$ cat config.mk
export PLATFORM = asap7
export DESIGN_NAME = raw_readout
export DESIGN_NICKNAME = d
export VERILOG_FILES = /design/src/rtl/raw_pkg.sv /design/src/rtl/raw_req_fifo.sv /design/src/rtl/raw_readout.sv
export SDC_FILE = /design/constraint.sdc
export NUM_CORES = 1
export LEC_CHECK = 0
export BUFFER_PORTS_ARGS = -buffer_cell BUFx2_ASAP7_75t_R
export CAP_MARGIN = 20
export CORE_MARGIN = 1.5
export CORE_UTILIZATION = 25
export CORNER = BC
export CTS_CLUSTER_SIZE = 28
export DETAILED_ROUTE_END_ITERATION = 8
export SLEW_MARGIN = 20
export SYNTH_ARGS = -nofsm -noshare
export SYNTH_HDL_FRONTEND = slang
export SYNTH_SLANG_ARGS = --single-unit
$ cat constraint.sdc
# times in ps, capacitances in fF
create_clock -name clk -period 560 [get_ports clk]
set_input_delay 84 -clock clk [delete_from_list [all_inputs] [get_ports clk]]
set_output_delay 84 -clock clk [all_outputs]
set_load 2 [all_outputs]
$ cat src/rtl/raw_pkg.sv
// rtl/raw_pkg.sv - shared constants and read-FSM state type for the raw hit buffer readout.
// RAW_READOUT_TRAILER_EN adds the TRAIL state.
package raw_pkg;

  localparam int RAW_ADDR_W          = 8;
  localparam int RAW_DATA_W          = 288;
  localparam int RAW_FRAME_W         = 16;
  localparam int RAW_FRAMES_PER_WORD = 18;
  localparam logic [7:0] RAW_TRAILER_ID = 8'hDE;

`ifdef RAW_READOUT_TRAILER_EN
  typedef enum logic [2:0] {
    RD_IDLE  = 3'd0,
    RD_SETA  = 3'd1,
    RD_WAITD = 3'd2,
    RD_CAPT  = 3'd3,
    RD_SHIFT = 3'd4,
    RD_TRAIL = 3'd5,
    RD_REL   = 3'd6
  } raw_rd_state_t;
`else
  typedef enum logic [2:0] {
    RD_IDLE  = 3'd0,
    RD_SETA  = 3'd1,
    RD_WAITD = 3'd2,
    RD_CAPT  = 3'd3,
    RD_SHIFT = 3'd4,
    RD_REL   = 3'd6
  } raw_rd_state_t;
`endif

endpackage

$ cat src/rtl/raw_req_fifo.sv
// rtl/raw_req_fifo.sv - synchronous FIFO of pending block-start addresses.
module raw_req_fifo #(
  parameter int DEPTH = 4,
  parameter int WIDTH = 8
) (
  input  logic             clk,
  input  logic             rst_n,
  input  logic             push_i,
  input  logic [WIDTH-1:0] wdata_i,
  input  logic             pop_i,
  output logic [WIDTH-1:0] rdata_o,
  output logic             full_o,
  output logic             empty_o
);

  localparam int PW = $clog2(DEPTH);

  logic [WIDTH-1:0] mem_q [DEPTH];
  logic [PW:0]      wptr_q, rptr_q;
  logic             do_push, do_pop;

  assign do_push = push_i && !full_o;
  assign do_pop  = pop_i && !empty_o;

  // Extra pointer bit distinguishes full from empty when the indices match.
  assign empty_o = (wptr_q == rptr_q);
  assign full_o  = (wptr_q[PW] != rptr_q[PW]) && (wptr_q[PW-1:0] == rptr_q[PW-1:0]);
  assign rdata_o = mem_q[rptr_q[PW-1:0]];

  always_ff @(posedge clk or negedge rst_n) begin
    if (!rst_n) begin
      wptr_q <= '0;
      rptr_q <= '0;
    end else begin
      if (do_push) wptr_q <= wptr_q + 1'b1;
      if (do_pop)  rptr_q <= rptr_q + 1'b1;
    end
  end

  always_ff @(posedge clk) begin
    if (do_push) mem_q[wptr_q[PW-1:0]] <= wdata_i;
  end

endmodule

$ cat src/rtl/raw_readout.sv
// rtl/raw_readout.sv - reads queued blocks from the raw hit buffer and ships them as 16-bit frames.
// RAW_READOUT_TRAILER_EN appends a {8'hDE, len} trailer frame to every block.
module raw_readout
  import raw_pkg::*;
#(
  parameter int ADDR_W    = RAW_ADDR_W,
  parameter int DATA_W    = RAW_DATA_W,
  parameter int FRAME_W   = RAW_FRAME_W,
  parameter int REQ_DEPTH = 4
) (
  input  logic               clk,
  input  logic               rst_n,
  input  logic               req_valid,
  input  logic [ADDR_W-1:0]  req_addr,
  output logic               req_ready,
  input  logic [7:0]         wblock,
  output logic [ADDR_W-1:0]  adr,
  input  logic [DATA_W-1:0]  dr,
  output logic [ADDR_W-1:0]  adb,
  output logic [FRAME_W-1:0] dout,
  output logic               dout_valid,
  input  logic               dout_ready,
  output logic               dout_last,
  output logic               busy
);

  localparam int FPW    = DATA_W / FRAME_W;
  localparam int FCNT_W = $clog2(FPW);
  localparam logic [FCNT_W-1:0] LAST_FRAME = FCNT_W'(FPW - 1);

`ifdef RAW_READOUT_TRAILER_EN
  localparam raw_rd_state_t END_ST = RD_TRAIL;
`else
  localparam raw_rd_state_t END_ST = RD_REL;
`endif

  raw_rd_state_t      state_q, state_d;
  logic [ADDR_W-1:0]  base_q, base_d;
  logic [ADDR_W-1:0]  adr_q, adr_d;
  logic [ADDR_W-1:0]  adb_q, adb_d;
  logic [7:0]         len_q, len_d;
  logic [7:0]         wcnt_q, wcnt_d;
  logic [FCNT_W-1:0]  fcnt_q, fcnt_d;
  logic [DATA_W-1:0]  sr_q, sr_d;

  logic               fifo_full, fifo_empty, fifo_pop;
  logic [ADDR_W-1:0]  fifo_rdata;

  assign req_ready = !fifo_full;
  assign adr       = adr_q;
  assign adb       = adb_q;
  assign busy      = (state_q != RD_IDLE) || !fifo_empty;

  raw_req_fifo #(
    .DEPTH (REQ_DEPTH),
    .WIDTH (ADDR_W)
  ) u_req_fifo (
    .clk     (clk),
    .rst_n   (rst_n),
    .push_i  (req_valid && req_ready),
    .wdata_i (req_addr),
    .pop_i   (fifo_pop),
    .rdata_o (fifo_rdata),
    .full_o  (fifo_full),
    .empty_o (fifo_empty)
  );

  always_comb begin
    state_d  = state_q;
    base_d   = base_q;
    adr_d    = adr_q;
    adb_d    = adb_q;
    len_d    = len_q;
    wcnt_d   = wcnt_q;
    fcnt_d   = fcnt_q;
    sr_d     = sr_q;
    fifo_pop = 1'b0;
    case (state_q)
      RD_IDLE: begin
        if (!fifo_empty) begin
          fifo_pop = 1'b1;
          base_d   = fifo_rdata;
          len_d    = wblock;
          wcnt_d   = '0;
          if (wblock == 8'd0) begin
            state_d = END_ST;
          end else begin
            adr_d   = fifo_rdata;
            state_d = RD_SETA;
          end
        end
      end
      RD_SETA:  state_d = RD_WAITD;
      RD_WAITD: state_d = RD_CAPT;
      RD_CAPT: begin
        sr_d    = dr;
        fcnt_d  = '0;
        state_d = RD_SHIFT;
      end
      RD_SHIFT: begin
        if (dout_ready) begin
          sr_d   = sr_q >> FRAME_W;
          fcnt_d = fcnt_q + 1'b1;
          if (fcnt_q == LAST_FRAME) begin
            wcnt_d = wcnt_q + 8'd1;
            if (wcnt_q + 8'd1 == len_q) begin
              state_d = END_ST;
            end else begin
              adr_d   = adr_q + 1'b1;
              state_d = RD_SETA;
            end
          end
        end
      end
`ifdef RAW_READOUT_TRAILER_EN
      RD_TRAIL: begin
        if (dout_ready) state_d = RD_REL;
      end
`else
`endif
      RD_REL: begin
        // Releasing the block hands base..base+len-1 back to the writer.
        adb_d   = base_q + ADDR_W'(len_q);
        state_d = RD_IDLE;
      end
      default: state_d = RD_IDLE;
    endcase
  end

  always_comb begin
    dout       = '0;
    dout_valid = 1'b0;
    dout_last  = 1'b0;
    case (state_q)
      RD_SHIFT: begin
        dout       = sr_q[FRAME_W-1:0];
        dout_valid = 1'b1;
`ifdef RAW_READOUT_TRAILER_EN
        dout_last  = 1'b0;
`else
        dout_last  = (fcnt_q == LAST_FRAME) && (wcnt_q + 8'd1 == len_q);
`endif
      end
`ifdef RAW_READOUT_TRAILER_EN
      RD_TRAIL: begin
        dout       = FRAME_W'({RAW_TRAILER_ID, len_q});
        dout_valid = 1'b1;
        dout_last  = 1'b1;
      end
`else
`endif
      default: ;
    endcase
  end

  always_ff @(posedge clk or negedge rst_n) begin
    if (!rst_n) begin
      state_q <= RD_IDLE;
      base_q  <= '0;
      adr_q   <= '0;
      adb_q   <= '0;
      len_q   <= '0;
      wcnt_q  <= '0;
      fcnt_q  <= '0;
      sr_q    <= '0;
    end else begin
      state_q <= state_d;
      base_q  <= base_d;
      adr_q   <= adr_d;
      adb_q   <= adb_d;
      len_q   <= len_d;
      wcnt_q  <= wcnt_d;
      fcnt_q  <= fcnt_d;
      sr_q    <= sr_d;
    end
  end

endmodule

==> results of run 1 <==
power by group through the flow:
stage          Clock (mW)  Sequential [mW]  Combinational (mW)
2_1_floorplan           0             2.18                1.95
3_3_place_gp            0             2.29                2.17
3_5_place_dp            0             2.29                2.19
4_1_cts             0.812             2.26                2.19
5_1_grt             0.840             2.29                2.30
6_report            0.795             2.26                2.19
synth_stat cells (all sizes together), types with 2 or more instances:
master and count:
AND2 6, OR3 10, OR2 5, AO21 84, NOR2 66, OA21 29
MAJ 6, NAND3 2, XNOR2 16, INV 82, BUF 153, OA211 288
AND3 24, DFFASRHQN 342, AND4 11, OR4 5, AO22 21, NAND2 304
FA 3, AO221 3, AOI21 284, DFFHQN 32, AO32 2, XOR2 8
OAI21 8, OR5 2
metal layers:
layer,global-route usage (%),up-vias
M1,-,7116
M2,16.6,11400
M3,12.1,1087
M4,2.17,224
M5,1.60,2
M6,0,0
M7,0,-
how the worst max path moves through the flow:
stage / startpoint / endpoint / slack [ps] / cells past startpoint
after floorplan: wcnt_q[4] / dout_last / 259 / 7
after global placement: state_q[1] / sr_q[254] / 173 / 7
after detailed placement: state_q[1] / sr_q[48] / 173 / 7
after CTS: state_q[1] / dout[3] / 130 / 5
after global routing: state_q[1] / dout[4] / 112 / 5
final: state_q[1] / dout[12] / 119 / 5
flip-flops by register name (all words and copies together), names as in the netlist:
signal and count:
fcnt_q 5, adb 8, wcnt_q 8, u_req_fifo.rptr_q 3, base_q 8, len_q 8
state_q 3, u_req_fifo.wptr_q 3, u_req_fifo.mem_q 32, adr 8, sr_q 288
cells by family after synthesis:
group           after synthesis  synth area share [%]
compound gates              721                  29.2
other cells                   1                0.0156
fa+ha+maj                     9                 0.500
flops                       374                  49.6
xor+xnor                     24                  1.37
simple gates                435                  13.8
buf+inv                     235                  5.40
final cells by class:
type / count / area share (%)
clock buffer: 27 / 2.27
tap: 308 / 2.72
inverter: 82 / 1.09
timing repair buffer: 371 / 8.64
sequential: 374 / 42.1
multi-input combinational: 1189 / 38.1
clock inverter: 13 / 0.516
tie: 342 / 4.53
per-stage QoR:
stage / cell area, um2 / power (mW)
2_1_floorplan: 295 / 4.12
3_3_place_gp: 320 / 4.46
3_5_place_dp: 320 / 4.48
4_1_cts: 330 / 5.27
5_1_grt: 330 / 5.44
6_report: 330 / 5.25
==> summary.md, run 1 <==
| Metric | Value |
|---|---|
| Most common cell after layout, fill and taps aside | `BUFx2` |
| Hold_ws | `around 18 ps` |
| Cell accounting for the most synthesized area | `DFFASRHQNx1` |
| Die ar. | `1330 um2` |
| Max Cap Violations | `0` |
| Unrepaired setup endpoints after global routing | `no` |
| Main area contributors after synthesis | `DFFASRHQNx1, OA211x2, AOI21x1` |
| Crit path DAT | `357 ps` |
| Net Sw Frac | `between 30% and 40%` |
| CP max FO | `47` |
| DP Wirelength | `between 5 and 6 mm` |
| Worst-skew pair later-pin latency | `roughly 78 ps` |
| Post-CTS Setup Repair Bufs | `0` |
| GRT overflow | `0` |
| Post-synthesis sequential area ratio | `49.6%` |
| Share of the synthesized area in the top cell type | `roughly 46%` |
| Max-slew violations | `0` |
| Peak VDD IR | `3760 uV` |
| Sequential share of power | `a little over two fifths` |
| Ys async rst share | `roughly 91%` |
| Number of synthesis warnings | `1` |
| Combinational share of power | `about two fifths` |
| Core region area | `1110 um2` |
| Register area | `roughly 140 um2` |
| First-pass GRT wire length | `between 10 and 15 mm` |
| GP Congestion | `between 0.5 and 0.6` |
| Sink Count | `around 370` |
| Top_reg_cell synth | `DFFASRHQNx1` |
| Diodes inserted | `0` |
| Die X | `about 36 um` |
| Multi-input logic area | `around 130 um2` |
| Crit path cell chain | `INVx1 > OR3x4 > BUFx3 > NOR2x1 > BUFx2` |
| Status | `finished clean` |
| Part of the cycle the worst path needs | `roughly four fifths` |
| Clock Power Share | `15.2%` |
| Via count | `slightly below 20000` |
| # setup viols final | `0` |
| Layout cell share with drive strength beyond 1 | `between 30% and 40%` |
| CP delay by family, top | `buffers and inverters` |
| Post-route setup TNS | `0 ps` |
| FILL cells | `slightly above 5000` |
| Seq cells post-synth | `around 370` |
| Setup Skew | `a little over 10 ps` |
| Area growth, synth to finish | `18.0%` |
| CTS root buffer | `BUFx8` |
| Startpoint Class | `flip-flop` |
| PortBufs | `between 300 and 400` |
| Capture point of the worst reg-to-reg path | `sr_q[204]` |
| Routed Antenna Nets | `0` |
| Clk pin slew, worst setup/hold paths | `between 15 and 20 ps` |
| Worst slew pin tran | `~290 ps` |
| # rows | `around 120` |
| DR pass1 iterations | `4` |
| Leak pwr | `approximately 160 nW` |
| Worst setup EP type | `primary output` |
| DRC violations left | `0` |
| M2 Wirelength | `a little over 3 mm` |
| Final net count | `about 2700` |
| Final core occ | `29.8%` |
| Buf/Inv on CP | `3` |
| Worst setup margin | `approximately 120 ps` |
| I/O pins | `344` |
| Power Density | `15900 nW/um2` |
| M3 WL post-DR | `between 3 and 4 mm` |
| Reg-to-reg critical path startpoint | `state_q[1]` |
| Commonest non-fill, non-tap cells in the layout | `BUFx2, DFFASRHQNx1, TIEHIx1` |
| Hold buffers post-CTS | `0` |
| Number of global-route vias before repair | `roughly 17000` |
| FMAX | `2270 MHz` |
| Wire length on M4 | `797 um` |
| Max Buffers Root-to-Sink | `3` |
| Vias per cell | `around 7.3` |
| Min Tclk post-route | `between 400 and 500 ps` |
| Final wirelength | `7.59 mm` |
| Mapped Cells | `between 1500 and 2000` |
| Crit Path Class | `reg2out` |
| Worst slew margin | `10.6%` |
| GRT Total Usage | `6.58%` |
| Drt initial violations | `about 640` |
| Critical path data required time | `476 ps` |
| Mapped Area | `about 280 um2` |
| DP Cell Count | `about 2700` |
| Finished Layout Cells | `~2700` |
| Worst Reg2Reg Path Length in Cells | `7` |
| Slowest stage delay, CP | `between 60 and 70 ps` |
| Post-CTS Resized | `0` |
| Hold Crit Class | `in2async` |
| Slowest CP cell | `DFFASRHQNx1` |
| Number of clock buffers inserted by TritonCTS | `22` |
| CTS tree | `done` |
| Final hold vios | `0` |
| Register-to-register setup slack | `around 160 ps` |
| Htree depth | `1` |
| Initial Util | `about a quarter` |
| Pre-CTS setup slack | `173 ps` |
| Avg Cell Area, Syn | `0.156 um2` |
| Chip height | `36.5 um` |
| Routed len/inst | `approximately 2.8 um` |
| Distinct cell type count after synthesis | `39` |
| Psw | `1.99 mW` |
| Largest net degree at the start of global routing | `about 130` |
| Power Internal | `approximately 3.3 mW` |
Power figures use the tool's default switching activity.
==> run 2, diff against run 1 <==
==> constraint.sdc (replaced) <==
# times in ps, capacitances in fF
create_clock -name clk -period 440 [get_ports clk]
set_input_delay 66 -clock clk [delete_from_list [all_inputs] [get_ports clk]]
set_output_delay 66 -clock clk [all_outputs]
set_load 2 [all_outputs]
==> run 2 against run 1 <==
  * The flow now finishes with violations (negative setup slack)
  * Via count grew 0.82%
  * Final cell count up 0.96%
  * Hold slack got worse by 11 ps
  * Global-route usage barely moved
  * Clock skew is 2.1 ps lower
  * Clock power is 26% higher
  * Worst setup slack got worse by 130 ps
  * Utilization is 0.17 points higher
  * Routed wire length down 1.0%
  * Final area rose by 0.58%
  * Largest cell class unchanged
==> summary.md, run 2 (same netlist as run 1, synthesis figures left out) <==
| Metric | Value |
|---|---|
| Status | `finished with violations` |
| Violated checks | `negative setup slack` |
| Worst setup EP type | `primary output` |
| Slowest CP cell | `DFFASRHQNx1` |
| Dpl cell area | `321 um2` |
| Crit path cell chain | `INVx1 > OR3x4 > BUFx6f > NOR2x1 > BUFx2` |
| Startpoint Class | `flip-flop` |
| Final wirelength | `7.51 mm` |
| CTS tree | `done` |
| Routed Antenna Nets | `0` |
| Final core occ | `between 20% and 30%` |
| Min-Delay Path Depth | `2` |
| Hold Crit Class | `in2reg` |
| Max reg flops | `~290` |
| Post-route setup TNS | `-30.5 ps` |
| Hold buffers post-CTS | `14` |
| Drt initial violations | `between 700 and 800` |
| GP Congestion | `approximately 0.56` |
| Peak VDD IR | `around 5400 uV` |
| Via count | `20000` |
| Worst setup margin | `-8.09 ps` |
| CP max FO | `126` |
| Sink Count | `around 370` |
| Die X | `approximately 36 um` |
| Vias per cell | `around 7.3` |
| I/O pins | `around 340` |
| Largest net degree at the start of global routing | `roughly 130` |
| Post-CTS Resized | `0` |
| Max-slew violations | `0` |
| # rows | `roughly 120` |
| First-pass GRT wire length | `10.9 mm` |
| Diodes inserted | `0` |
| Max Cap Violations | `0` |
| Routed len/inst | `2.75 um` |
| Core region area | `around 1100 um2` |
| CP delay by family, top | `simple AND/OR/NAND/NOR gates` |
| Crit path DAT | `around 380 ps` |
| DR pass1 iterations | `4` |
| Worst slew margin | `between 1 and 1.5%` |
| Die ar. | `about 1300 um2` |
| Worst-skew pair later-pin latency | `76 ps` |
| Htree depth | `1` |
| CTS root buffer | `BUFx8` |
| Chip height | `36.5 um` |
| Final instance area | `approximately 330 um2` |
| Crit Path Class | `reg2out` |
| DRC violations left | `0` |
| # setup viols final | `4` |
| Number of global-route vias before repair | `17400` |
| Clk pin slew, worst setup/hold paths | `roughly 15 ps` |
| Most common cell after layout, fill and taps aside | `BUFx2` |
| Unrepaired setup endpoints after global routing | `no` |
| Number of clock buffers inserted by TritonCTS | `22` |
| Initial Util | `25.2%` |
| Total Power | `~6.7 mW` |
| Worst Reg2Reg Path Length in Cells | `7` |
| Buf/Inv on CP | `3` |
| GRT overflow | `0` |
| Commonest non-fill, non-tap cells in the layout | `BUFx2, DFFASRHQNx1, TIEHIx1` |
| Min Tclk post-route | `between 400 and 500 ps` |
| Final net count | `roughly 2700` |
| Setup Skew | `about 8 ps` |
| Worst slew pin tran | `316 ps` |
| Power Density | `a little over 20000 nW/um2` |
| Register area | `approximately 140 um2` |
| Top reg by flops | `sr_q` |
| DP Wirelength | `around 5.6 mm` |
| GRT Total Usage | `6.56%` |
| Area growth, synth to finish | `18.6%` |
| FILL cells | `slightly above 5000` |
| Leak pwr | `about 160 nW` |
| Critical path data required time | `between 300 and 400 ps` |
| FMAX | `approximately 2200 MHz` |
| Multi-input logic area | `126 um2` |
| PortBufs | `about 340` |
| Final hold vios | `0` |
| Max Buffers Root-to-Sink | `3` |
| Slowest stage delay, CP | `just over 60 ps` |
| Post-CTS Setup Repair Bufs | `0` |
| Part of the cycle the worst path needs | `102%` |
| Critical Path Stages | `5` |
| Layout cell share with drive strength beyond 1 | `between 30% and 40%` |
## run 2: layout make-up
| cell class | count | share of cell area, % |
|---|---|---|
| tie | 342 | 4.50 |
| clock buffer | 26 | 2.22 |
| timing repair buffer | 397 | 9.13 |
| inverter | 82 | 1.09 |
| tap | 308 | 2.70 |
| multi-input combinational | 1189 | 37.9 |
| sequential | 374 | 41.8 |
| clock inverter | 14 | 0.588 |
## run 2: stage by stage
step | cells | hold slack (ps) | worst slack [ps]
floorplan | 2140 | 37.2 | 157
global placement | 2670 | 38.2 | 79.8
detailed placement | 2670 | 38.6 | 77.7
CTS | 2724 | 0.00609 | 37.6
global route | 2732 | 0.342 | 21.6
finish | 2732 | 7.38 | -8.09
## run 2: final timing paths
check                           start         to  slack [ps]
min reg2reg                 sr_q[157]  sr_q[157]          38
min                           dr[285]  sr_q[285]           7
min in group asynchronous       rst_n    sr_q[8]           9
max reg2reg                state_q[1]  sr_q[134]          29
max                        state_q[1]   dout[13]          -8
max in group asynchronous       rst_n  sr_q[180]         264
## run 2: power by group
group / total [mW] / switching, mW / internal [mW]
combinational: 2.83 / 1.47 / 1.36
sequential: 2.86 / 0.561 / 2.30
clock: 1.00 / 0.503 / 0.499
total: 6.69 / 2.54 / 4.15
## run 2: layer usage
| layer | global-route usage, % | wire (um) | vias up |
|---|---|---|---|
| M1 | - | - | 7168 |
| M2 | 16.3 | 2980 | 11500 |
| M3 | 12.4 | 3440 | 1173 |
| M4 | 2.07 | 800 | 207 |
| M5 | 1.38 | 295 | 0 |
| M6 | 0 | 0 | 0 |
| M7 | 0 | 0 | - |
==> run 3, diff against run 2 <==
--- a/config.mk
+++ b/config.mk
@@ -12,6 +12,7 @@
 export CORNER = BC
 export CTS_CLUSTER_SIZE = 28
 export DETAILED_ROUTE_END_ITERATION = 8
+export PLACE_DENSITY = 0.54
 export SLEW_MARGIN = 20
 export SYNTH_ARGS = -nofsm -noshare
 export SYNTH_HDL_FRONTEND = slang
==> run 3 against run 2 <==
  * The flow now finishes without violations
  * First-iteration DRC count shrank 26%
  * Non-clock buffer count increased by 14
  * Clock skew grew 2.7 ps
  * Register-to-register slack gained 17 ps
  * Global-route usage increased by 0.14 points
  * Largest power group unchanged
==> summary.md, run 3 (same netlist as run 1, synthesis figures left out) <==
| Metric | Value |
|---|---|
| Status | `finished clean` |
| DR pass1 iterations | `4` |
| Post-CTS Setup Repair Bufs | `0` |
| Max Buffers Root-to-Sink | `3` |
| Critical path data required time | `between 300 and 400 ps` |
| GRT overflow | `0` |
| Number of global-route vias before repair | `approximately 18000` |
| Min Tclk post-route | `a little over 400 ps` |
| DP Wirelength | `just under 6 mm` |
| Worst-skew pair later-pin latency | `79 ps` |
| CP max FO | `roughly 100` |
| Routed Antenna Nets | `0` |
| GP Congestion | `0.573` |
| Layout cell share with drive strength beyond 1 | `34.0%` |
| Leak pwr | `~170 nW` |
| # rows | `about 120` |
| Final instance area | `335 um2` |
| Register-to-register setup slack | `between 40 and 50 ps` |
| Clk pin slew, worst setup/hold paths | `between 10 and 15 ps` |
| M4 GRT Util | `1.90%` |
| Unrepaired setup endpoints after global routing | `no` |
| Routed len/inst | `~2.8 um` |
| Max reg flops | `approximately 290` |
| Vias per cell | `around 7.4` |
| Hold_ws | `~7.0 ps` |
| Peak VDD IR | `about 4600 uV` |
| CTS tree | `done` |
| Final wirelength | `between 7 and 8 mm` |
| Htree depth | `1` |
| Worst slew pin tran | `approximately 190 ps` |
| First-pass GRT wire length | `about 11 mm` |
| Dpl cell area | `322 um2` |
| Hold Crit Class | `in2reg` |
| Crit path from | `state_q[1]` |
| GRT Total Usage | `under 10%` |
| Top reg by flops | `sr_q` |
| Largest net degree at the start of global routing | `~130` |
| Drt initial violations | `538` |
| Final hold vios | `0` |
| I/O pins | `between 300 and 400` |
| Area growth, synth to finish | `19.5%` |
| Buf/Inv on CP | `3` |
| Most common cell after layout, fill and taps aside | `BUFx2` |
| Critical Path Stages | `5` |
| Worst slew margin | `39.9%` |
| Crit Path Class | `reg2out` |
| Final net count | `2734` |
| Pre-CTS setup slack | `~92 ps` |
| Crit path cell chain | `INVx1 > OR3x4 > BUFx6f > NOR2x1 > BUFx2` |
| CP delay by family, top | `buffers and inverters` |
| CP Capture Point | `dout[1]` |
| # setup viols final | `0` |
| Sink Count | `roughly 370` |
| GR Layer Usage M3 | `13.4%` |
| Capture point of the worst reg-to-reg path | `sr_q[268]` |
| Initial Util | `~25%` |
| Reg-to-reg critical path startpoint | `state_q[1]` |
| Die ar. | `1330 um2` |
| Hold buffers post-CTS | `30` |
| FILL cells | `~5000` |
| Max Cap Violations | `0` |
| DP Cell Count | `around 2700` |
| PortBufs | `343` |
| Worst setup margin | `slightly above 30 ps` |
| Post-route setup TNS | `0 ps` |
| Slowest stage delay, CP | `between 60 and 70 ps` |
| Diodes inserted | `0` |
| Multi-input logic area | `126 um2` |
| Power Density | `a little over 20000 nW/um2` |
| Number of clock buffers inserted by TritonCTS | `23` |
| Finished Layout Cells | `2748` |
| Crit path DAT | `roughly 340 ps` |
| Core region area | `between 1000 and 1500 um2` |
| Register area | `between 100 and 150 um2` |
| Part of the cycle the worst path needs | `93.0%` |
| Slowest CP cell | `DFFASRHQNx1` |
| FMAX | `2440 MHz` |
| M2 usage | `~16%` |
| Min-Delay Path Depth | `2` |
| Layer carrying the most global-route usage | `M2` |
| Die X | `36.5 um` |
| Chip height | `about 36 um` |
| Worst Reg2Reg Path Length in Cells | `6` |
| Via count | `20300` |
| Max-slew violations | `0` |
| CTS root buffer | `BUFx8` |
| Setup Skew | `10.8 ps` |
| Commonest non-fill, non-tap cells in the layout | `BUFx2, DFFASRHQNx1, TIEHIx1` |
| DRC violations left | `0` |
| Startpoint Class | `flip-flop` |
| Worst setup EP type | `primary output` |
| Post-CTS Resized | `0` |
-- run 3: cell count changes in the layout (fill, tap and decap cells not counted), sizes merged --
cell / previous run / this run
CKINVDC: 3 / 2
BUF: 423 / 444
INV: 93 / 89
-- run 3: stage by stage --
| step | total power [mW] | util (%) |
|---|---|---|
| global placement | 5.69 | 29.0 |
| global route | 7.04 | 30.1 |
| floorplan | 5.25 | - |
| finish | 6.80 | 30.1 |
| detailed placement | 5.73 | 29.0 |
| CTS | 6.82 | 30.1 |
-- run 3: final cells by class --
type / instances / share of cell area, %
clock buffer: 33 / 2.67
clock inverter: 9 / 0.414
inverter: 82 / 1.08
multi-input combinational: 1189 / 37.6
sequential: 374 / 41.5
tap: 308 / 2.68
tie: 342 / 4.47
timing repair buffer: 411 / 9.51
-- run 3: worst min path at each step --
stage / from / to / slack (ps)
floorplan: sr_q[100] / sr_q[100] / 37
global placement: sr_q[243] / sr_q[243] / 38
detailed placement: sr_q[81] / sr_q[81] / 39
CTS: dr[286] / sr_q[286] / 0.8
global route: dr[286] / sr_q[286] / 0.1
finish: dr[286] / sr_q[286] / 7
-- run 3: where the power goes --
group / internal [mW] / leakage [nW] / switching, mW
clock: 0.593 / 9.72 / 0.505
sequential: 2.30 / 46.4 / 0.580
combinational: 1.35 / 111 / 1.48
-- run 3: routing by layer --
metal  up-vias  wire [um]
M1        7198          -
M2       11700       3000
M3        1171       3660
M4         210        756
M5           0        301
M6           0          0
M7           -          0
